### src/rtl/loopback_fifo_device.sv
// Byte loopback: RX handshake -> FIFO -> TX strobe, with pause and flush.
// Define LOOPBACK_LEVEL_EN to expose the fifo_level output port.
module loopback_fifo_device #(
  parameter int DATA_W     = 8,
  parameter int DEPTH_LOG2 = 4
) (
  input  logic              sys_clk,
  input  logic              reset,
  input  logic              pause_n,
  input  logic              flush,
  input  logic [DATA_W-1:0] rx_data,
  input  logic              rx_data_ready,
  output logic              rx_data_accept,
  input  logic              tx_busy,
  output logic              wren,
  output logic [DATA_W-1:0] tx_data
`ifdef LOOPBACK_LEVEL_EN
  ,
  output logic [DEPTH_LOG2:0] fifo_level
`endif
);

  localparam int DEPTH = 1 << DEPTH_LOG2;
  localparam logic [DEPTH_LOG2-1:0] PTR_ONE = 1;

  typedef enum logic {R_IDLE, R_ACK} rx_st_t;
  typedef enum logic {T_IDLE, T_STROBE} tx_st_t;

  rx_st_t rx_st;
  tx_st_t tx_st;

  logic [DATA_W-1:0]     mem [DEPTH];
  logic [DEPTH_LOG2-1:0] wr_ptr;
  logic [DEPTH_LOG2-1:0] rd_ptr;
  logic [DEPTH_LOG2:0]   count;

  logic full;
  logic empty;
  logic rx_go;
  logic tx_go;

  // count never exceeds DEPTH, so its MSB alone marks full
  assign full  = count[DEPTH_LOG2];
  assign empty = (count == '0);

  assign rx_go = (rx_st == R_IDLE) && rx_data_ready && !full
                 && pause_n && !flush;
  assign tx_go = (tx_st == T_IDLE) && !empty && !tx_busy
                 && pause_n && !flush;

  // Storage write; contents need no reset since count gates reads
  always_ff @(posedge sys_clk) begin
    if (rx_go) begin
      mem[wr_ptr] <= rx_data;
    end
  end

  // Pointers and occupancy; flush wins over any same-edge transfer
  always_ff @(posedge sys_clk or posedge reset) begin
    if (reset) begin
      wr_ptr <= '0;
      rd_ptr <= '0;
      count  <= '0;
    end else if (flush) begin
      wr_ptr <= '0;
      rd_ptr <= '0;
      count  <= '0;
    end else begin
      if (rx_go) wr_ptr <= wr_ptr + PTR_ONE;
      if (tx_go) rd_ptr <= rd_ptr + PTR_ONE;
      count <= count
               + {{DEPTH_LOG2{1'b0}}, rx_go}
               - {{DEPTH_LOG2{1'b0}}, tx_go};
    end
  end

  // RX FSM: accept one word, then one recovery cycle
  always_ff @(posedge sys_clk or posedge reset) begin
    if (reset) begin
      rx_st          <= R_IDLE;
      rx_data_accept <= 1'b0;
    end else begin
      unique case (rx_st)
        R_IDLE: begin
          if (rx_go) begin
            rx_st          <= R_ACK;
            rx_data_accept <= 1'b1;
          end
        end
        R_ACK: begin
          rx_st          <= R_IDLE;
          rx_data_accept <= 1'b0;
        end
        default: begin
          rx_st          <= R_IDLE;
          rx_data_accept <= 1'b0;
        end
      endcase
    end
  end

  // TX FSM: strobe one word out, then one recovery cycle
  always_ff @(posedge sys_clk or posedge reset) begin
    if (reset) begin
      tx_st   <= T_IDLE;
      wren    <= 1'b0;
      tx_data <= '0;
    end else begin
      unique case (tx_st)
        T_IDLE: begin
          if (tx_go) begin
            tx_st   <= T_STROBE;
            wren    <= 1'b1;
            tx_data <= mem[rd_ptr];
          end
        end
        T_STROBE: begin
          tx_st <= T_IDLE;
          wren  <= 1'b0;
        end
        default: begin
          tx_st <= T_IDLE;
          wren  <= 1'b0;
        end
      endcase
    end
  end

`ifdef LOOPBACK_LEVEL_EN
  assign fifo_level = count;
`endif

endmodule
### config.mk
export PLATFORM = asap7
export DESIGN_NAME = loopback_fifo_device
export DESIGN_NICKNAME = d
export VERILOG_FILES = /design/src/rtl/loopback_fifo_device.sv
export SDC_FILE = /design/constraint.sdc
export NUM_CORES = 1
export LEC_CHECK = 0
export ABC_AREA = 1
export BUFFER_PORTS_ARGS = -buffer_cell BUFx2_ASAP7_75t_R
export CAP_MARGIN = 5
export CORE_ASPECT_RATIO = 0.9
export CORE_MARGIN = 1
export CORE_UTILIZATION = 55
export CORNER = BC
export CTS_CLUSTER_DIAMETER = 15
export DETAILED_ROUTE_END_ITERATION = 7
export GPL_TIMING_DRIVEN = 0
export PLACE_DENSITY_LB_ADDON = 0.15
export SLEW_MARGIN = 40
export SYNTH_ARGS = -nofsm -noshare
export SYNTH_HDL_FRONTEND = slang
export SYNTH_SLANG_ARGS = --single-unit
### constraint.sdc
# times in ps, capacitances in fF
create_clock -name sys_clk -period 516 [get_ports sys_clk]
set_clock_uncertainty 5 [all_clocks]
set_input_delay 25.8 -clock sys_clk [delete_from_list [all_inputs] [get_ports sys_clk]]
set_output_delay 25.8 -clock sys_clk [all_outputs]
set_load 1 [all_outputs]
### asap7_excerpts/config.mk
# Excerpt of asap7/config.mk
# A value set with ?= is a default, which the design's own settings replace.
export DONT_USE_CELLS          = *x1p*_ASAP7* *xp*_ASAP7*
export DONT_USE_CELLS          += SDF* ICG*
export MIN_ROUTING_LAYER       ?= M2
export MIN_CLK_ROUTING_LAYER   ?= M4
export MAX_ROUTING_LAYER       ?= M7
### asap7_excerpts/tech.lef
# Excerpt of asap7/lef/asap7_tech_1x_201209.lef
LAYER M1
  TYPE ROUTING ;
  DIRECTION VERTICAL ;
  PITCH 0.036 ;
  WIDTH 0.018 ;
END M1
LAYER M2
  TYPE ROUTING ;
  DIRECTION HORIZONTAL ;
  WIDTH 0.018 ;
  PITCH 0.045 0.036 ;
END M2
LAYER M3
  TYPE ROUTING ;
  DIRECTION VERTICAL ;
  PITCH 0.036 ;
  WIDTH 0.018 ;
END M3
LAYER M4
  TYPE ROUTING ;
  DIRECTION HORIZONTAL ;
  PITCH 0.048 ;
  WIDTH 0.024 ;
END M4
LAYER M5
  TYPE ROUTING ;
  DIRECTION VERTICAL ;
  PITCH 0.048 ;
  WIDTH 0.024 ;
END M5
LAYER M6
  TYPE ROUTING ;
  DIRECTION HORIZONTAL ;
  PITCH 0.064 ;
  WIDTH 0.032 ;
END M6
LAYER M7
  TYPE ROUTING ;
  DIRECTION VERTICAL ;
  PITCH 0.064 ;
  WIDTH 0.032 ;
  TYPE ROUTING ;
  DIRECTION VERTICAL ;
END M7
# Excerpt of asap7/lef/asap7sc7p5t_28_R_1x_220121a.lef
SITE asap7sc7p5t
  CLASS CORE ;
  SIZE 0.054 BY 0.270 ;
END asap7sc7p5t
### asap7_excerpts/setRC.tcl
# Excerpt of asap7/setRC.tcl
# Resistance in kohm and capacitance in fF, per um of wire. Final timing uses extracted values instead.
set_layer_rc -layer M2 -resistance 4.62311E-02 -capacitance 1.84542E-01
set_layer_rc -layer M3 -resistance 3.63251E-02 -capacitance 1.53955E-01
set_layer_rc -layer M4 -resistance 2.03083E-02 -capacitance 1.89434E-01
set_layer_rc -layer M5 -resistance 1.93005E-02 -capacitance 1.71593E-01
set_layer_rc -layer M6 -resistance 1.18619E-02 -capacitance 1.76146E-01
set_layer_rc -layer M7 -resistance 1.25311E-02 -capacitance 1.47030E-01
set_wire_rc -signal -resistance 3.23151E-02 -capacitance 1.73323E-01
set_wire_rc -clock -resistance 5.13971E-02 -capacitance 1.44549E-01
### asap7_excerpts/cells.lib
/* An excerpt, not the whole library; the values are those that the flow read. Cells: for some kinds
   of gate, the type with the most total area after synthesis (run 1). It also covers part of the
   worst setup path after synthesis (run 1). Some of that path's arcs have their delay table, in
   full. Of an arc's conditions, only those that set its delay on the path are kept. Units and
   nominal conditions, the same in each file, are given once. Everything else is left out. */
/* asap7/lib/NLDM/asap7sc7p5t_AO_RVT_FF_nldm_211120.lib.gz */
library (asap7sc7p5t_AO_RVT_FF_nldm_211120) {
  delay_model : table_lookup;
  capacitive_load_unit (1,ff);
  leakage_power_unit : "1pW";
  time_unit : "1ps";
  voltage_unit : "1V";
  input_threshold_pct_fall : 50;
  input_threshold_pct_rise : 50;
  nom_temperature : 0;
  nom_voltage : 0.77;
  output_threshold_pct_fall : 50;
  output_threshold_pct_rise : 50;
  slew_lower_threshold_pct_fall : 10;
  slew_lower_threshold_pct_rise : 10;
  slew_upper_threshold_pct_fall : 90;
  slew_upper_threshold_pct_rise : 90;
  operating_conditions (PVT_0P77V_0C) {
    process : 1;
    temperature : 0;
    voltage : 0.77;
  }
  cell (AO21x1_ASAP7_75t_R) {
    area : 0.08748;
    leakage_power () {
      value : 82.0151;
    }
    pin (Y) {
      direction : output;
      function : "(A1 * A2) + (B)";
      max_capacitance : 46.08;
    }
    pin (A1) {
      direction : input;
      capacitance : 0.620008;
    }
    pin (A2) {
      direction : input;
      capacitance : 0.634173;
    }
    pin (B) {
      direction : input;
      capacitance : 0.634463;
    }
  }
}
/* asap7/lib/NLDM/asap7sc7p5t_OA_RVT_FF_nldm_211120.lib.gz */
library (asap7sc7p5t_OA_RVT_FF_nldm_211120) {
  cell (OA21x2_ASAP7_75t_R) {
    area : 0.10206;
    leakage_power () {
      value : 118.393;
    }
    pin (Y) {
      direction : output;
      function : "(A1 * B) + (A2 * B)";
      max_capacitance : 92.16;
    }
    pin (A1) {
      direction : input;
      capacitance : 0.618357;
    }
    pin (A2) {
      direction : input;
      capacitance : 0.64849;
    }
    pin (B) {
      direction : input;
      capacitance : 0.636321;
    }
  }
}
/* asap7/lib/NLDM/asap7sc7p5t_SIMPLE_RVT_FF_nldm_211120.lib.gz */
library (asap7sc7p5t_SIMPLE_RVT_FF_nldm_250407) {
  lu_table_template (delay_template_7x7) {
    variable_1 : input_net_transition;
    variable_2 : total_output_net_capacitance;
  }
  cell (AND2x2_ASAP7_75t_R) {
    area : 0.08748;
    pin (Y) {
      direction : output;
      function : "(A * B)";
      max_capacitance : 92.16;
      timing () {
        related_pin : "A";
        timing_sense : positive_unate;
        timing_type : combinational;
        cell_fall (delay_template_7x7) {
          index_1 ("5, 10, 20, 40, 80, 160, 320");
          index_2 ("1.44, 2.88, 5.76, 11.52, 23.04, 46.08, 92.16");
          values ( \
            "14.7889, 17.0451, 20.8803, 27.86, 41.3652, 68.1907, 121.715", \
            "16.4898, 18.7461, 22.5859, 29.5735, 43.0813, 69.8785, 123.438", \
            "19.8157, 22.0731, 25.917, 32.9184, 46.4411, 73.2667, 126.787", \
            "25.0816, 27.4386, 31.3662, 38.4146, 51.9648, 78.7589, 132.277", \
            "32.54, 35.0937, 39.1746, 46.3279, 59.9448, 86.7175, 140.217", \
            "43.3031, 46.1448, 50.5439, 57.8752, 71.442, 98.2539, 151.8", \
            "59.4116, 62.6412, 67.507, 75.2738, 89.032, 115.719, 169.205" \
          );
        }
      }
    }
    pin (A) {
      direction : input;
      capacitance : 0.565527;
    }
    pin (B) {
      direction : input;
      capacitance : 0.577011;
    }
  }
  cell (FAx1_ASAP7_75t_R) {
    area : 0.20412;
    pin (CON) {
      direction : output;
      function : "(!A * !B) + (!A * !CI) + (!B * !CI)";
      max_capacitance : 46.08;
      timing () {
        related_pin : "CI";
        timing_sense : negative_unate;
        timing_type : combinational;
        when : "(!A * B)";
        cell_rise (delay_template_7x7) {
          index_1 ("5, 10, 20, 40, 80, 160, 320");
          index_2 ("0.72, 1.44, 2.88, 5.76, 11.52, 23.04, 46.08");
          values ( \
            "13.4748, 17.357, 24.9282, 39.8634, 69.5852, 128.93, 247.564", \
            "14.9002, 18.8075, 26.4331, 41.4159, 71.1427, 130.533, 249.192", \
            "17.9819, 21.8717, 29.5052, 44.5427, 74.3594, 133.754, 252.422", \
            "23.0376, 27.7676, 35.8551, 50.8996, 80.7694, 140.195, 258.893", \
            "29.8491, 36.0523, 46.5197, 63.7903, 93.7402, 153.196, 271.911", \
            "39.5308, 47.439, 60.9668, 83.2717, 119.301, 179.353, 298.026", \
            "53.6574, 63.7387, 81.1901, 110.409, 157.159, 230.078, 350.627" \
          );
        }
      }
    }
    pin (SN) {
      direction : output;
      function : "(A * B * !CI) + (A * !B * CI) + (!A * B * CI) + (!A * !B * !CI)";
      max_capacitance : 46.08;
    }
    pin (A) {
      direction : input;
      capacitance : 2.04328;
    }
    pin (B) {
      direction : input;
      capacitance : 2.24198;
    }
    pin (CI) {
      direction : input;
      capacitance : 1.65129;
    }
  }
  cell (NAND2x1_ASAP7_75t_R) {
    area : 0.08748;
    cell_leakage_power : 73.0228;
    leakage_power () {
      value : 73.0228;
    }
    pin (Y) {
      direction : output;
      function : "(!A) + (!B)";
      max_capacitance : 46.08;
    }
    pin (A) {
      direction : input;
      capacitance : 1.07898;
    }
    pin (B) {
      direction : input;
      capacitance : 1.08055;
    }
  }
  cell (NOR2x1_ASAP7_75t_R) {
    area : 0.08748;
    cell_leakage_power : 45.8729;
    leakage_power () {
      value : 45.8729;
    }
    pin (Y) {
      direction : output;
      function : "(!A * !B)";
      max_capacitance : 46.08;
    }
    pin (A) {
      direction : input;
      capacitance : 1.08944;
    }
    pin (B) {
      direction : input;
      capacitance : 1.10419;
    }
  }
}
/* asap7/lib/NLDM/asap7sc7p5t_SEQ_RVT_FF_nldm_220123.lib */
library (asap7sc7p5t_SEQ_RVT_FF_nldm_220123) {
  cell (DFFHQNx1_ASAP7_75t_R) {
    area : 0.2916;
    leakage_power () {
      value : 150.698;
    }
    pin (QN) {
      direction : output;
      function : "IQN";
      max_capacitance : 46.08;
    }
    pin (CLK) {
      direction : input;
      capacitance : 0.52201;
    }
    pin (D) {
      direction : input;
      capacitance : 0.62135;
    }
    ff (IQN,IQNN) {
      clocked_on : "CLK";
      next_state : "!D";
    }
  }
}
Cells and area after synthesis (run 1), for the excerpt's cell types
{"cell_type": "DFFHQNx1", "n": 128, "total_area_um2": 37.325}
{"cell_type": "OA21x2", "n": 122, "total_area_um2": 12.451}
{"cell_type": "AO21x1", "n": 142, "total_area_um2": 12.422}
{"cell_type": "NAND2x1", "n": 128, "total_area_um2": 11.197}
{"cell_type": "NOR2x1", "n": 68, "total_area_um2": 5.949}
{"cell_type": "AND2x2", "n": 14, "total_area_um2": 1.225}
{"cell_type": "FAx1", "n": 1, "total_area_um2": 0.204}
{"cell_type": "types not in the excerpt (20)", "n": 223, "total_area_um2": 27.615}
{"cell_type": "total", "n": 826, "total_area_um2": 108.388}

Slew, load and delay along the worst setup path after synthesis (run 1)
OpenSTA, ideal clock, no wires.
{"block": "synth_launch", "kind": "flip-flop to flip-flop", "launch_clk_at_ps": 0.0}
{"cell_type": "DFFASRHQNx1", "pins": "CLK -> QN", "edge_in_out": "rise -> fall", "input_slew_ps": 0.0, "fanout": 4, "output_load_fF": 3.95, "cell_delay_ps": 48.8}
{"cell_type": "AND2x2", "pins": "A -> Y", "edge_in_out": "fall -> fall", "input_slew_ps": 31.9, "fanout": 2, "output_load_fF": 1.73, "cell_delay_ps": 23.4}
{"cell_type": "INVx1", "pins": "A -> Y", "edge_in_out": "fall -> rise", "input_slew_ps": 8.7, "fanout": 1, "output_load_fF": 1.05, "cell_delay_ps": 7.2}
{"cell_type": "NOR2x1", "pins": "A -> Y", "edge_in_out": "rise -> fall", "input_slew_ps": 9.0, "fanout": 3, "output_load_fF": 3.96, "cell_delay_ps": 16.0}
{"cell_type": "NOR2x2", "pins": "B -> Y", "edge_in_out": "fall -> rise", "input_slew_ps": 23.9, "fanout": 6, "output_load_fF": 7.25, "cell_delay_ps": 19.5}
{"cell_type": "NAND2x2", "pins": "B -> Y", "edge_in_out": "rise -> fall", "input_slew_ps": 27.6, "fanout": 3, "output_load_fF": 3.84, "cell_delay_ps": 12.5}
{"cell_type": "INVx2", "pins": "A -> Y", "edge_in_out": "fall -> rise", "input_slew_ps": 16.3, "fanout": 2, "output_load_fF": 3.32, "cell_delay_ps": 10.9}
{"cell_type": "OAI21x1", "pins": "A2 -> Y", "edge_in_out": "rise -> fall", "input_slew_ps": 13.7, "fanout": 2, "output_load_fF": 2.30, "cell_delay_ps": 11.0}
{"cell_type": "FAx1", "pins": "CI -> CON", "edge_in_out": "fall -> rise", "input_slew_ps": 16.7, "fanout": 1, "output_load_fF": 0.68, "cell_delay_ps": 16.8}
{"cell_type": "INVx1", "pins": "A -> Y", "edge_in_out": "rise -> fall", "input_slew_ps": 26.2, "fanout": 4, "output_load_fF": 4.10, "cell_delay_ps": 18.8}
{"cell_type": "OR4x1", "pins": "A -> Y", "edge_in_out": "fall -> fall", "input_slew_ps": 25.1, "fanout": 1, "output_load_fF": 0.94, "cell_delay_ps": 27.6}
{"cell_type": "AOI221x1", "pins": "B2 -> Y", "edge_in_out": "fall -> rise", "input_slew_ps": 11.4, "fanout": 1, "output_load_fF": 0.62, "cell_delay_ps": 11.0}
{"block": "synth_path_end", "t_arrival_ps": 223.4, "required_ps": 495.5, "path_slack_ps": 272.1}

==> results of run 1 <==
## critical path, delay by kind of cell, from the launching register on
| kind | cells | cell delay [ps] |
|---|---|---|
| flops | 1 | 56 |
| buf+inv | 3 | 40 |
| simple gates | 5 | 107 |
| fa+ha+maj | 1 | 19 |
| compound gates | 2 | 24 |
## through the flow
| stage | worst slack, ps | cells | hold WS (ps) |
|---|---|---|---|
| final | 246 | 1025 | 0.596 |
| after global placement | 257 | 970 | 31.8 |
| after global routing | 236 | 1025 | 0.347 |
| after floorplan | 272 | 850 | 24.4 |
| after detailed placement | 253 | 970 | 31.7 |
| after CTS | 249 | 1025 | 0.137 |
## report_power, final
part           leakage (nW)  total (W)  internal, W  switching, W
logic                  57.4   0.000216    0.0000942      0.000122
clock network          5.72   0.000498     0.000320      0.000178
registers              19.4   0.000504     0.000486     0.0000179
## cell families after synthesis
group	count (synthesis)	synth area share [%]
flip-flops	153	43.2
adder cells (fa/ha/maj)	1	0.188
AND/OR/NAND/NOR	237	20.3
XOR/XNOR	2	0.296
other	1	0.0404
buffers and inverters	112	6.90
AO/OA/AOI/OAI	320	29.1
## final timing paths
check                           startpoint        end  depth (start not counted)
worst max-delay path              count[0]   count[4]                         11
worst min-delay path               tx_busy  rd_ptr[3]                          6
worst max register to register    count[0]   count[4]                         11
worst min register to register   mem[5][4]  mem[5][4]                          2
max in group asynchronous            reset  rd_ptr[1]                          3
min in group asynchronous            reset  rd_ptr[3]                          3
## cell usage in the layout (no fill, tap or decap), drive strengths merged
cell	count
TIEHI	25
AOI21	37
DFFASRHQN	25
AND3	10
DFFHQN	128
INV	58
AOI221	1
NAND2	135
OR4	3
NOR2	70
BUF	131
OAI21	15
AO21	144
AND2	14
FA	1
XOR2	2
OA21	122
NAND3	5
AOI211	1
## timing repair
item	CTS	global route
hold buffers	24	0
setup endpoints to repair	0	0
endpoints found under the hold margin	55	0
## layout make-up
type / instances / area share, %
Inverter: 57 / 2.13
Multi-Input combinational cell: 560 / 44.4
Clock inverter: 1 / 0.0838
Buffer: 55 / 4.01
Tap cell: 98 / 2.35
Sequential cell: 153 / 38.4
Timing Repair Buffer: 46 / 2.75
Tie cell: 25 / 0.898
Clock buffer: 30 / 4.92
## sequential cells by signal, summed over array words and instances (netlist names)
name	count
wr_ptr	4
rx_st	1
mem	128
tx_data	8
wren	1
rx_data_accept	1
tx_st	1
count	5
rd_ptr	4
## layer usage
| layer | track usage, % | vias to the layer above | routed length (um) | part of all wire, % |
|---|---|---|---|---|
| M6 | 0 | 0 | 0 | 0 |
| M4 | 3.39 | 36 | 296 | 12 |
| M1 | - | 2870 | - | - |
| M7 | 0 | - | 0 | 0 |
| M3 | 23.1 | 505 | 1200 | 47 |
| M5 | 2.31 | 0 | 36 | 1.4 |
| M2 | 30.0 | 4270 | 989 | 39 |
## synth_stat cells (3+ instances only)
cell type | number | area [um^2]
INVx1 | 53 | 2.32
BUFx6f | 10 | 1.46
BUFx2 | 35 | 2.55
AND3x1 | 7 | 0.612
NAND2x2 | 7 | 1.02
OR4x1 | 3 | 0.306
AOI21x1 | 37 | 4.32
OAI21x1 | 15 | 1.75
OA21x2 | 122 | 12.5
INVx2 | 3 | 0.175
AND2x2 | 14 | 1.22
AO21x1 | 142 | 12.4
NAND3x1 | 5 | 0.802
NAND2x1 | 128 | 11.2
AND3x4 | 3 | 0.612
NOR2x1 | 68 | 5.95
DFFASRHQNx1 | 25 | 9.48
DFFHQNx1 | 128 | 37.3
BUFx3 | 10 | 0.875
==> results.py, run 1 <==
metrics = {
    "die": {
        "ios": 24,
        "core_um2": 195,
        "die_w_um": 16.8,
        "rows": 49,
        "start_util_pct": 55.6,
        "chipHeight_um": 15.3,
        "die-area_um2": 257,
    },
    "clock_network": {
        "cts-buffers-inserted": 17,
        "insertion_delay_ps": 63,
        "clkTransAtPathRegs_ps": 14,
        "cts_setup_buffers": 0,
        "cts_root_buf": "BUFx4",
        "ctsHtreeMaxLevel": 4,
        "cts_tree": "done",
        "cts_resized": 0,
        "clockBufferDepth": 2,
        "numClockSinks": 153,
    },
    "synth": {
        "syn_area_um2": 108,
        "syn_area_per_cell_um2": 0.131,
        "syn_inst": 826,
        "synth_ff_type": "DFFHQNx1",
        "yosysWarnings": 1,
        "synth_cell_types": 27,
        "ys_seq_elements": 153,
        "async_flop_share_pct": 16.3,
        "seq_area_frac_synth_pct": 43.2,
    },
    "worst_setup_path": {
        "worstPathCellList": "AND2x2 -> INVx1 -> NOR2x1 -> NOR2x2 -> NAND2x2 -> INVx2 -> OAI21x1 -> FAx1 -> INVx1 -> OR4x1 -> AOI221x1",
        "r2r_slack_ps": 246,
        "cp-end-kind": "flop",
        "critPathArrivalTime_ps": 312,
        "crit_required_ps": 558,
        "crit_type": "flop to flop",
        "cp_max_fo": 6,
        "crit_path_start_kind": "flop",
        "max_stage_delay_ps": 56,
        "cp_slowest_cell": "DFFASRHQNx1",
        "cpMostUsedCell": "INVx1",
    },
    "global_route": {
        "grt_max_degree": 26,
        "grt_pass1_wl_mm": 3.78,
        "first_global_vias": 6841,
        "grt.overflow.total": 0,
        "grt_use_total_pct": 12.1,
    },
    "placement": {
        "place_area_um2": 114,
        "portBuffers": 22,
        "hpwl_mm": 1.78,
        "place_congestion": 0.602,
    },
    "power_and_ir_drop": {
        "power_leakage_nw": 82.5,
        "ir_drop_v": 0.00352,
        "power.density_mw_per_mm2": 10000,
        "power_w": 0.00122,
    },
    "drt": {
        "dr.first_iter.drc_count": 151,
        "num_vias": 7681,
        "drtPass1Iterations": 3,
        "wire_per_inst_um": 2.46,
        "routed_wl_mm": 2.52,
        "drc": 0,
        "ant_nets": 0,
        "avgViaCountPerCell": 7.49,
    },
    "timing": {
        "slew_violations": 0,
        "tns_ps": 0,
        "post-route-min-period_ps": 270,
        "max_freq_mhz": 3710,
        "rsz0062_at_grt": "false",
        "hold_viol_final": 0,
        "slew-limit-headroom_pct": 48.7,
        "tightest_slew_ps": 164,
        "finalSetupViolCount": 0,
        "post-route-period-util_pct": 52.3,
    },
    "cells_and_area": {
        "area_growth_pct": 12.3,
        "layout.nets": 930,
        "regArea_um2": 46.8,
        "n_antenna_cell": 0,
        "layout-drive-gt1-share_pct": 31.1,
        "fillCellCount": 1019,
        "utilization_pct": 62.4,
        "finalInstanceArea_um2": 122,
        "multi_input_area_um2": 54.1,
    },
    "status": {
        "status": "finished, final reports clean",
    },
    "min_path": {
        "hold_path_class": "input port to flop",
    },
    "run": {
        "maxCapViolCount": 0,
    },
}
(Power assumes the default switching activity.)
==> inputs of run 2 (changes only) <==
- ABC_AREA: 1 -> 0
- clock period: 516 -> 220 ps (I/O delays scaled with it)
==> run 2 against run 1 <==
Effect of this change:
- cell count down 1.2%
- via count down 2.3%
- synthesized cell count down 7.1%
- the run now ends with setup timing unresolved
- critical path type unchanged
- fmax about the same
- wire length down 6.5%
- flip-flop and latch count unchanged
- sequential share of layout area down 2.1 points
- total power up 150%
==> results.py, run 2 <==
metrics = {
    "clock_network": {
        "cts-buffers-inserted": 17,
        "cts_root_buf": "BUFx4",
        "clkTransAtPathRegs_ps": 13,
        "insertion_delay_ps": 64,
        "cts_tree": "done",
        "clockBufferDepth": 2,
        "ctsHtreeMaxLevel": 4,
        "numClockSinks": 153,
    },
    "placement": {
        "portBuffers": 23,
        "pre_cts_ws_ps": -80.0,
        "place_congestion": 0.611,
        "hpwl_mm": 1.59,
    },
    "cells_and_area": {
        "largest_reg_flops": 128,
        "regMostFlops": "mem",
        "area_growth_pct": 23.3,
        "reg_top3": "mem x128, tx_data x8, count x5",
        "final_common_cell": "AO21x1",
        "fillCellCount": 902,
        "most-common-layout-cells": "AO21x1, DFFHQNx1, NOR2x1, BUFx2, AND2x2",
        "regArea_um2": 46.8,
        "n_antenna_cell": 0,
        "layout-drive-gt1-share_pct": 39.7,
        "multi_input_area_um2": 53.8,
        "layout.nets": 921,
    },
    "worst_setup_path": {
        "critPathArrivalTime_ps": 315,
        "crit_required_ps": 266,
        "crit_type": "flop to flop",
        "cp_slowest_cell": "DFFASRHQNx1",
        "max_stage_delay_ps": 50,
        "worstPathCellList": "AND5x1 -> OR5x1 -> BUFx6f -> XOR2x2 -> OR2x2 -> FAx1 -> INVx1 -> OR3x1 -> AO21x1 -> OA21x2 -> NOR2x1",
        "cp-end-kind": "flop",
        "cp_max_fo": 4,
        "crit_path_start_kind": "flop",
    },
    "status": {
        "violations": "setup timing",
        "status": "complete, but fails checks",
    },
    "drt": {
        "wl_m3_mm": 1.20,
        "top_layer_used": "M6",
        "wire_per_inst_um": 2.32,
        "ant_nets": 0,
        "dr.first_iter.drc_count": 122,
        "drtPass1Iterations": 4,
        "routed_wl_mm": 2.35,
        "avgViaCountPerCell": 7.41,
        "routed-wl-m4_um": 261,
        "drc": 0,
        "m2Wirelength_um": 848,
        "num_vias": 7505,
    },
    "synth": {
        "synthSimpleGateAreaFrac_pct": 22.9,
        "synth_ff_type": "DFFHQNx1",
        "synth_top_area_cell": "DFFHQNx1",
        "synth_cell_types": 35,
        "ys_seq_elements": 153,
        "synth_compound_area_share_pct": 24.5,
        "synth_common_cells": "AO21x1, DFFHQNx1, NOR2x1, AND2x2, BUFx2",
        "syn_area_per_cell_um2": 0.136,
        "seq_area_frac_synth_pct": 44.8,
        "synthXorXnorAreaFrac_pct": 1.07,
        "yosysWarnings": 1,
        "synth_top_area_share_pct": 35.7,
        "synth_fa_ha_area_share_pct": 0.195,
        "syn_area_um2": 105,
        "syn_inst": 767,
        "synth_most_common_cell": "AO21x1",
        "yosys-top-cells-area": "DFFHQNx1, AO21x1, NOR2x1",
        "async_flop_share_pct": 16.3,
        "synth_comb_area_leader": "compound AO/OA/AOI/OAI gates",
    },
    "min_path": {
        "hold_path_class": "input port to flop",
    },
    "timing": {
        "tightest_slew_ps": 161,
        "tns_ps": -619,
        "worst_slack_ps": -49.7,
        "slew-limit-headroom_pct": 49.8,
        "hold_viol_final": 0,
        "max_freq_mhz": 3710,
        "finalSetupViolCount": 57,
        "post-route-period-util_pct": 123,
        "rsz0062_at_grt": "true",
        "slew_violations": 0,
        "post-route-min-period_ps": 270,
    },
    "run": {
        "maxCapViolCount": 0,
    },
    "die": {
        "chipHeight_um": 15.1,
        "die_w_um": 16.5,
        "start_util_pct": 55.7,
        "ios": 24,
        "die-area_um2": 249,
        "core_um2": 188,
        "rows": 48,
    },
    "global_route": {
        "first_global_vias": 6812,
        "grt_pass1_wl_mm": 3.56,
        "grt_use_total_pct": 11.4,
        "grt_max_degree": 26,
        "grt.overflow.total": 0,
    },
    "power_and_ir_drop": {
        "power_leakage_nw": 91.8,
        "ir_drop_v": 0.00859,
        "power.density_mw_per_mm2": 23500,
    },
}
## run 2: changes by cell type after synthesis, sizes merged, moves of 10 or more
cell	change
OA21	-95
NAND2	-94
AND2	+47
NOR2	+42
AOI21	-37
INV	-25
AO21	+22
AO221	+16
OR2	+10
## run 2: worst max-delay path: cells and delay by family, from the launching register on
family | cells | cell delay, ps
and+or+nand+nor | 5 | 101
buffers and inverters | 2 | 29
DFF | 1 | 50
AOI/OAI and AO/OA | 2 | 28
xor gates and xnor gates | 1 | 19
adders and majority gates | 1 | 23
## run 2: logic make-up after synthesis
logic type               after synthesis
other                                  1
buffers and inverters                 94
AO/OA/AOI/OAI                        253
AND/OR/NAND/NOR                      258
XOR/XNOR                               7
adder cells (fa/ha/maj)                1
flip-flops                           153
## run 2: path summary, 6_finish.rpt
kind                             from          to  slack [ps]  cells past startpoint
max in group asynchronous       reset  tx_data[2]         174                      4
hold reg to reg             mem[4][4]   mem[4][4]          40                      2
setup reg to reg             count[3]    count[4]         -50                     11
hold / removal             rx_data[3]   mem[9][3]           2                      5
setup / recovery             count[3]    count[4]         -50                     11
min in group asynchronous       reset   wr_ptr[1]           9                      4
## run 2: per-stage QoR
step                      utilization (%)  power (W)  hold WS, ps  instance area, um^2  std cells
after floorplan                         -    0.00167         1.63                  106        791
after global placement               58.7    0.00177         24.2                  110        910
after detailed placement             58.7    0.00178         24.3                  110        910
after CTS                            65.4    0.00300        0.775                  123        987
after global routing                 68.7    0.00310       0.0773                  129       1013
final                                68.7    0.00304         1.98                  129       1013
## run 2: layout make-up
class | instances | share of cell area [%]
Buffer | 51 | 4.76
Clock buffer | 25 | 4.60
Clock inverter | 5 | 0.339
Inverter | 32 | 1.12
Multi-Input combinational cell | 520 | 41.7
Sequential cell | 153 | 36.3
Tap cell | 96 | 2.17
Tie cell | 25 | 0.848
Timing Repair Buffer | 106 | 8.10
## run 2: what timing repair did
| item | in CTS | in global routing |
|---|---|---|
| setup buffers | 14 | 29 |
| gates cloned | 1 | 7 |
| endpoints found under the hold margin | 137 | 0 |
| pin swaps | 16 | 9 |
| setup endpoints to repair | 19 | 112 |
| hold buffers | 33 | 0 |
| resized for setup | 45 | 88 |
## run 2: report_power, final
group	switching, W	internal, W	total [W]
Clock	0.000431	0.000787	0.00122
Sequential	0.0000793	0.00116	0.00124
Combinational	0.000257	0.000316	0.000573
## run 2: metal layers
layer / track usage (%) / vias up
M4: 2.81 / 57
M3: 24.0 / 512
M5: 2.33 / 3
M1: - / 2843
M7: 0 / -
M2: 26.2 / 4090
M6: 0 / 0
==> inputs of run 3 (changes only) <==
- clock period: 220 -> 250 ps (I/O delays scaled with it)
==> run 3 against run 2 <==
Effect of this change:
- the flow still finishes with violations (setup timing)
- worst setup slack better by 38 ps
- total power is 17% lower
- final area is 7.3% lower
- cell count is 2.2% lower
- non-clock buffer count is 23 lower
- hold slack worse by 1.1 ps
- via count is 2.9% lower
==> results.py, run 3 (synthesis results as in run 2) <==
metrics = {
    "cells_and_area": {
        "layout-drive-gt1-share_pct": 33.7,
        "most-common-layout-cells": "AO21x1, DFFHQNx1, NOR2x1, BUFx2, AND2x2",
        "finalInstanceArea_um2": 120,
        "stdcell_count": 991,
        "area_growth_pct": 14.4,
        "reg_top3": "mem x128, tx_data x8, count x5",
        "final_common_cell": "AO21x1",
        "largest_reg_flops": 128,
        "regMostFlops": "mem",
        "layout.nets": 897,
        "n_antenna_cell": 0,
    },
    "global_route": {
        "grt_pass1_wl_mm": 3.50,
        "grt.overflow.total": 0,
        "grt_use_total_pct": 11.2,
        "grt_max_degree": 26,
        "first_global_vias": 6861,
    },
    "power_and_ir_drop": {
        "ir_drop_v": 0.00671,
        "power_w": 0.00253,
        "power.density_mw_per_mm2": 21200,
        "power_leakage_nw": 78.4,
    },
    "worst_setup_path": {
        "cp_num_buf_inv": 2,
        "r2r-start": "count[4]",
        "crit_path_start_kind": "flop",
        "worstPathCellList": "AND5x1 -> OR5x1 -> BUFx6f -> XOR2x2 -> OR2x2 -> FAx1 -> INVx1 -> OR3x1 -> AO21x1 -> OA21x2 -> NOR2x1",
        "reg2reg_to": "count[4]",
        "r2r_slack_ps": -11,
        "max_stage_delay_ps": 47,
        "cp_slowest_cell": "DFFASRHQNx1",
        "critPathArrivalTime_ps": 307,
        "cp-end-kind": "flop",
        "crit_type": "flop to flop",
        "path_delay_family": "simple AND/OR/NAND/NOR gates",
        "crit_required_ps": 295,
        "cp_max_fo": 3,
        "reg2reg_depth": 11,
    },
    "timing": {
        "post-route-min-period_ps": 261,
        "worst_slack_ps": -11.4,
        "hold_viol_final": 0,
        "tightest_slew_ps": 163,
        "slew-limit-headroom_pct": 49.0,
        "tns_ps": -18.1,
        "rsz0062_at_grt": "true",
        "max_freq_mhz": 3830,
        "post-route-period-util_pct": 105,
        "finalSetupViolCount": 2,
        "slew_violations": 0,
    },
    "clock_network": {
        "cts_root_buf": "BUFx4",
        "clockBufferDepth": 2,
        "insertion_delay_ps": 64,
        "numClockSinks": 153,
        "cts_tree": "done",
        "cts-buffers-inserted": 17,
        "clkTransAtPathRegs_ps": 12,
        "ctsHtreeMaxLevel": 4,
    },
    "drt": {
        "dr.first_iter.drc_count": 178,
        "wire_per_inst_um": 2.25,
        "avgViaCountPerCell": 7.36,
        "drc": 0,
        "routed_wl_mm": 2.23,
        "drtPass1Iterations": 4,
        "ant_nets": 0,
        "num_vias": 7290,
    },
    "status": {
        "violations": "setup timing",
        "status": "complete, but fails checks",
    },
    "min_path": {
        "hold_path_class": "input port to flop",
        "holdPathEnd": "wr_ptr[1]",
        "hold_depth": 5,
        "min_from": "rx_data_ready",
    },
    "die": {
        "ios": 24,
        "die_w_um": 16.5,
        "start_util_pct": 55.7,
        "die-area_um2": 249,
        "rows": 48,
        "chipHeight_um": 15.1,
        "core_um2": 188,
    },
    "placement": {
        "dp.cells": 910,
        "place_area_um2": 110,
        "pre_cts_ws_ps": -49.6,
        "hpwl_mm": 1.57,
        "portBuffers": 23,
        "place_congestion": 0.603,
    },
    "run": {
        "maxCapViolCount": 0,
    },
}
## run 3: timing repair
| action | in CTS | in global routing |
|---|---|---|
| setup buffers | 10 | 2 |
| endpoints found under the setup margin | 3 | 4 |
| hold buffers | 40 | 1 |
| gates resized for setup | 1 | 1 |
| pin swaps | 5 | 4 |
| hold endpoints to repair | 83 | 1 |
## run 3: stage by stage
| step | util, % | hold WS (ps) |
|---|---|---|
| 3_3_place_gp | 58.7 | 25.7 |
| 2_1_floorplan | - | 3.13 |
| 4_1_cts | 63.7 | 0.105 |
| 5_1_grt | 63.7 | 0.639 |
| 6_report | 63.7 | 0.882 |
| 3_5_place_dp | 58.7 | 25.6 |
## run 3: report_power, final
group	switching (W)	internal, W
clock	0.000377	0.000587
combinational	0.000222	0.000260
sequential	0.0000581	0.00103
## run 3: layer usage
layer	up-vias	wire length (um)	global-route usage, %
M7	-	0	0
M3	419	1120	23.3
M2	4028	856	25.7
M1	2797	-	-
M6	0	0	0
M4	46	220	3.05
M5	0	33	2.28
## run 3: layout make-up
class	count	area, um^2
clock buffers	25	5.13
repair buffers	76	5.72
tie cells	25	1.09
clock inverters	7	0.583
plain buffers	58	5.04
multi-input cells	519	50.9
fillers	917	68.0
inverters	32	1.43
well taps	96	2.80
flip-flops and latches	153	46.8
## run 3: worst min-delay path, stage by stage
cell and delay, ps:
BUFx2 12, AND3x4 20, AND4x1 19, NAND2x1 10, NAND2x1 6
## run 3: worst max path at each step
stage	startpoint	endpoint	cells after the start
final	count[4]	count[4]	11
after floorplan	count[1]	count[4]	12
after CTS	count[1]	count[4]	12
after global placement	count[2]	count[4]	11
after global routing	count[4]	count[4]	11
after detailed placement	count[2]	count[4]	11
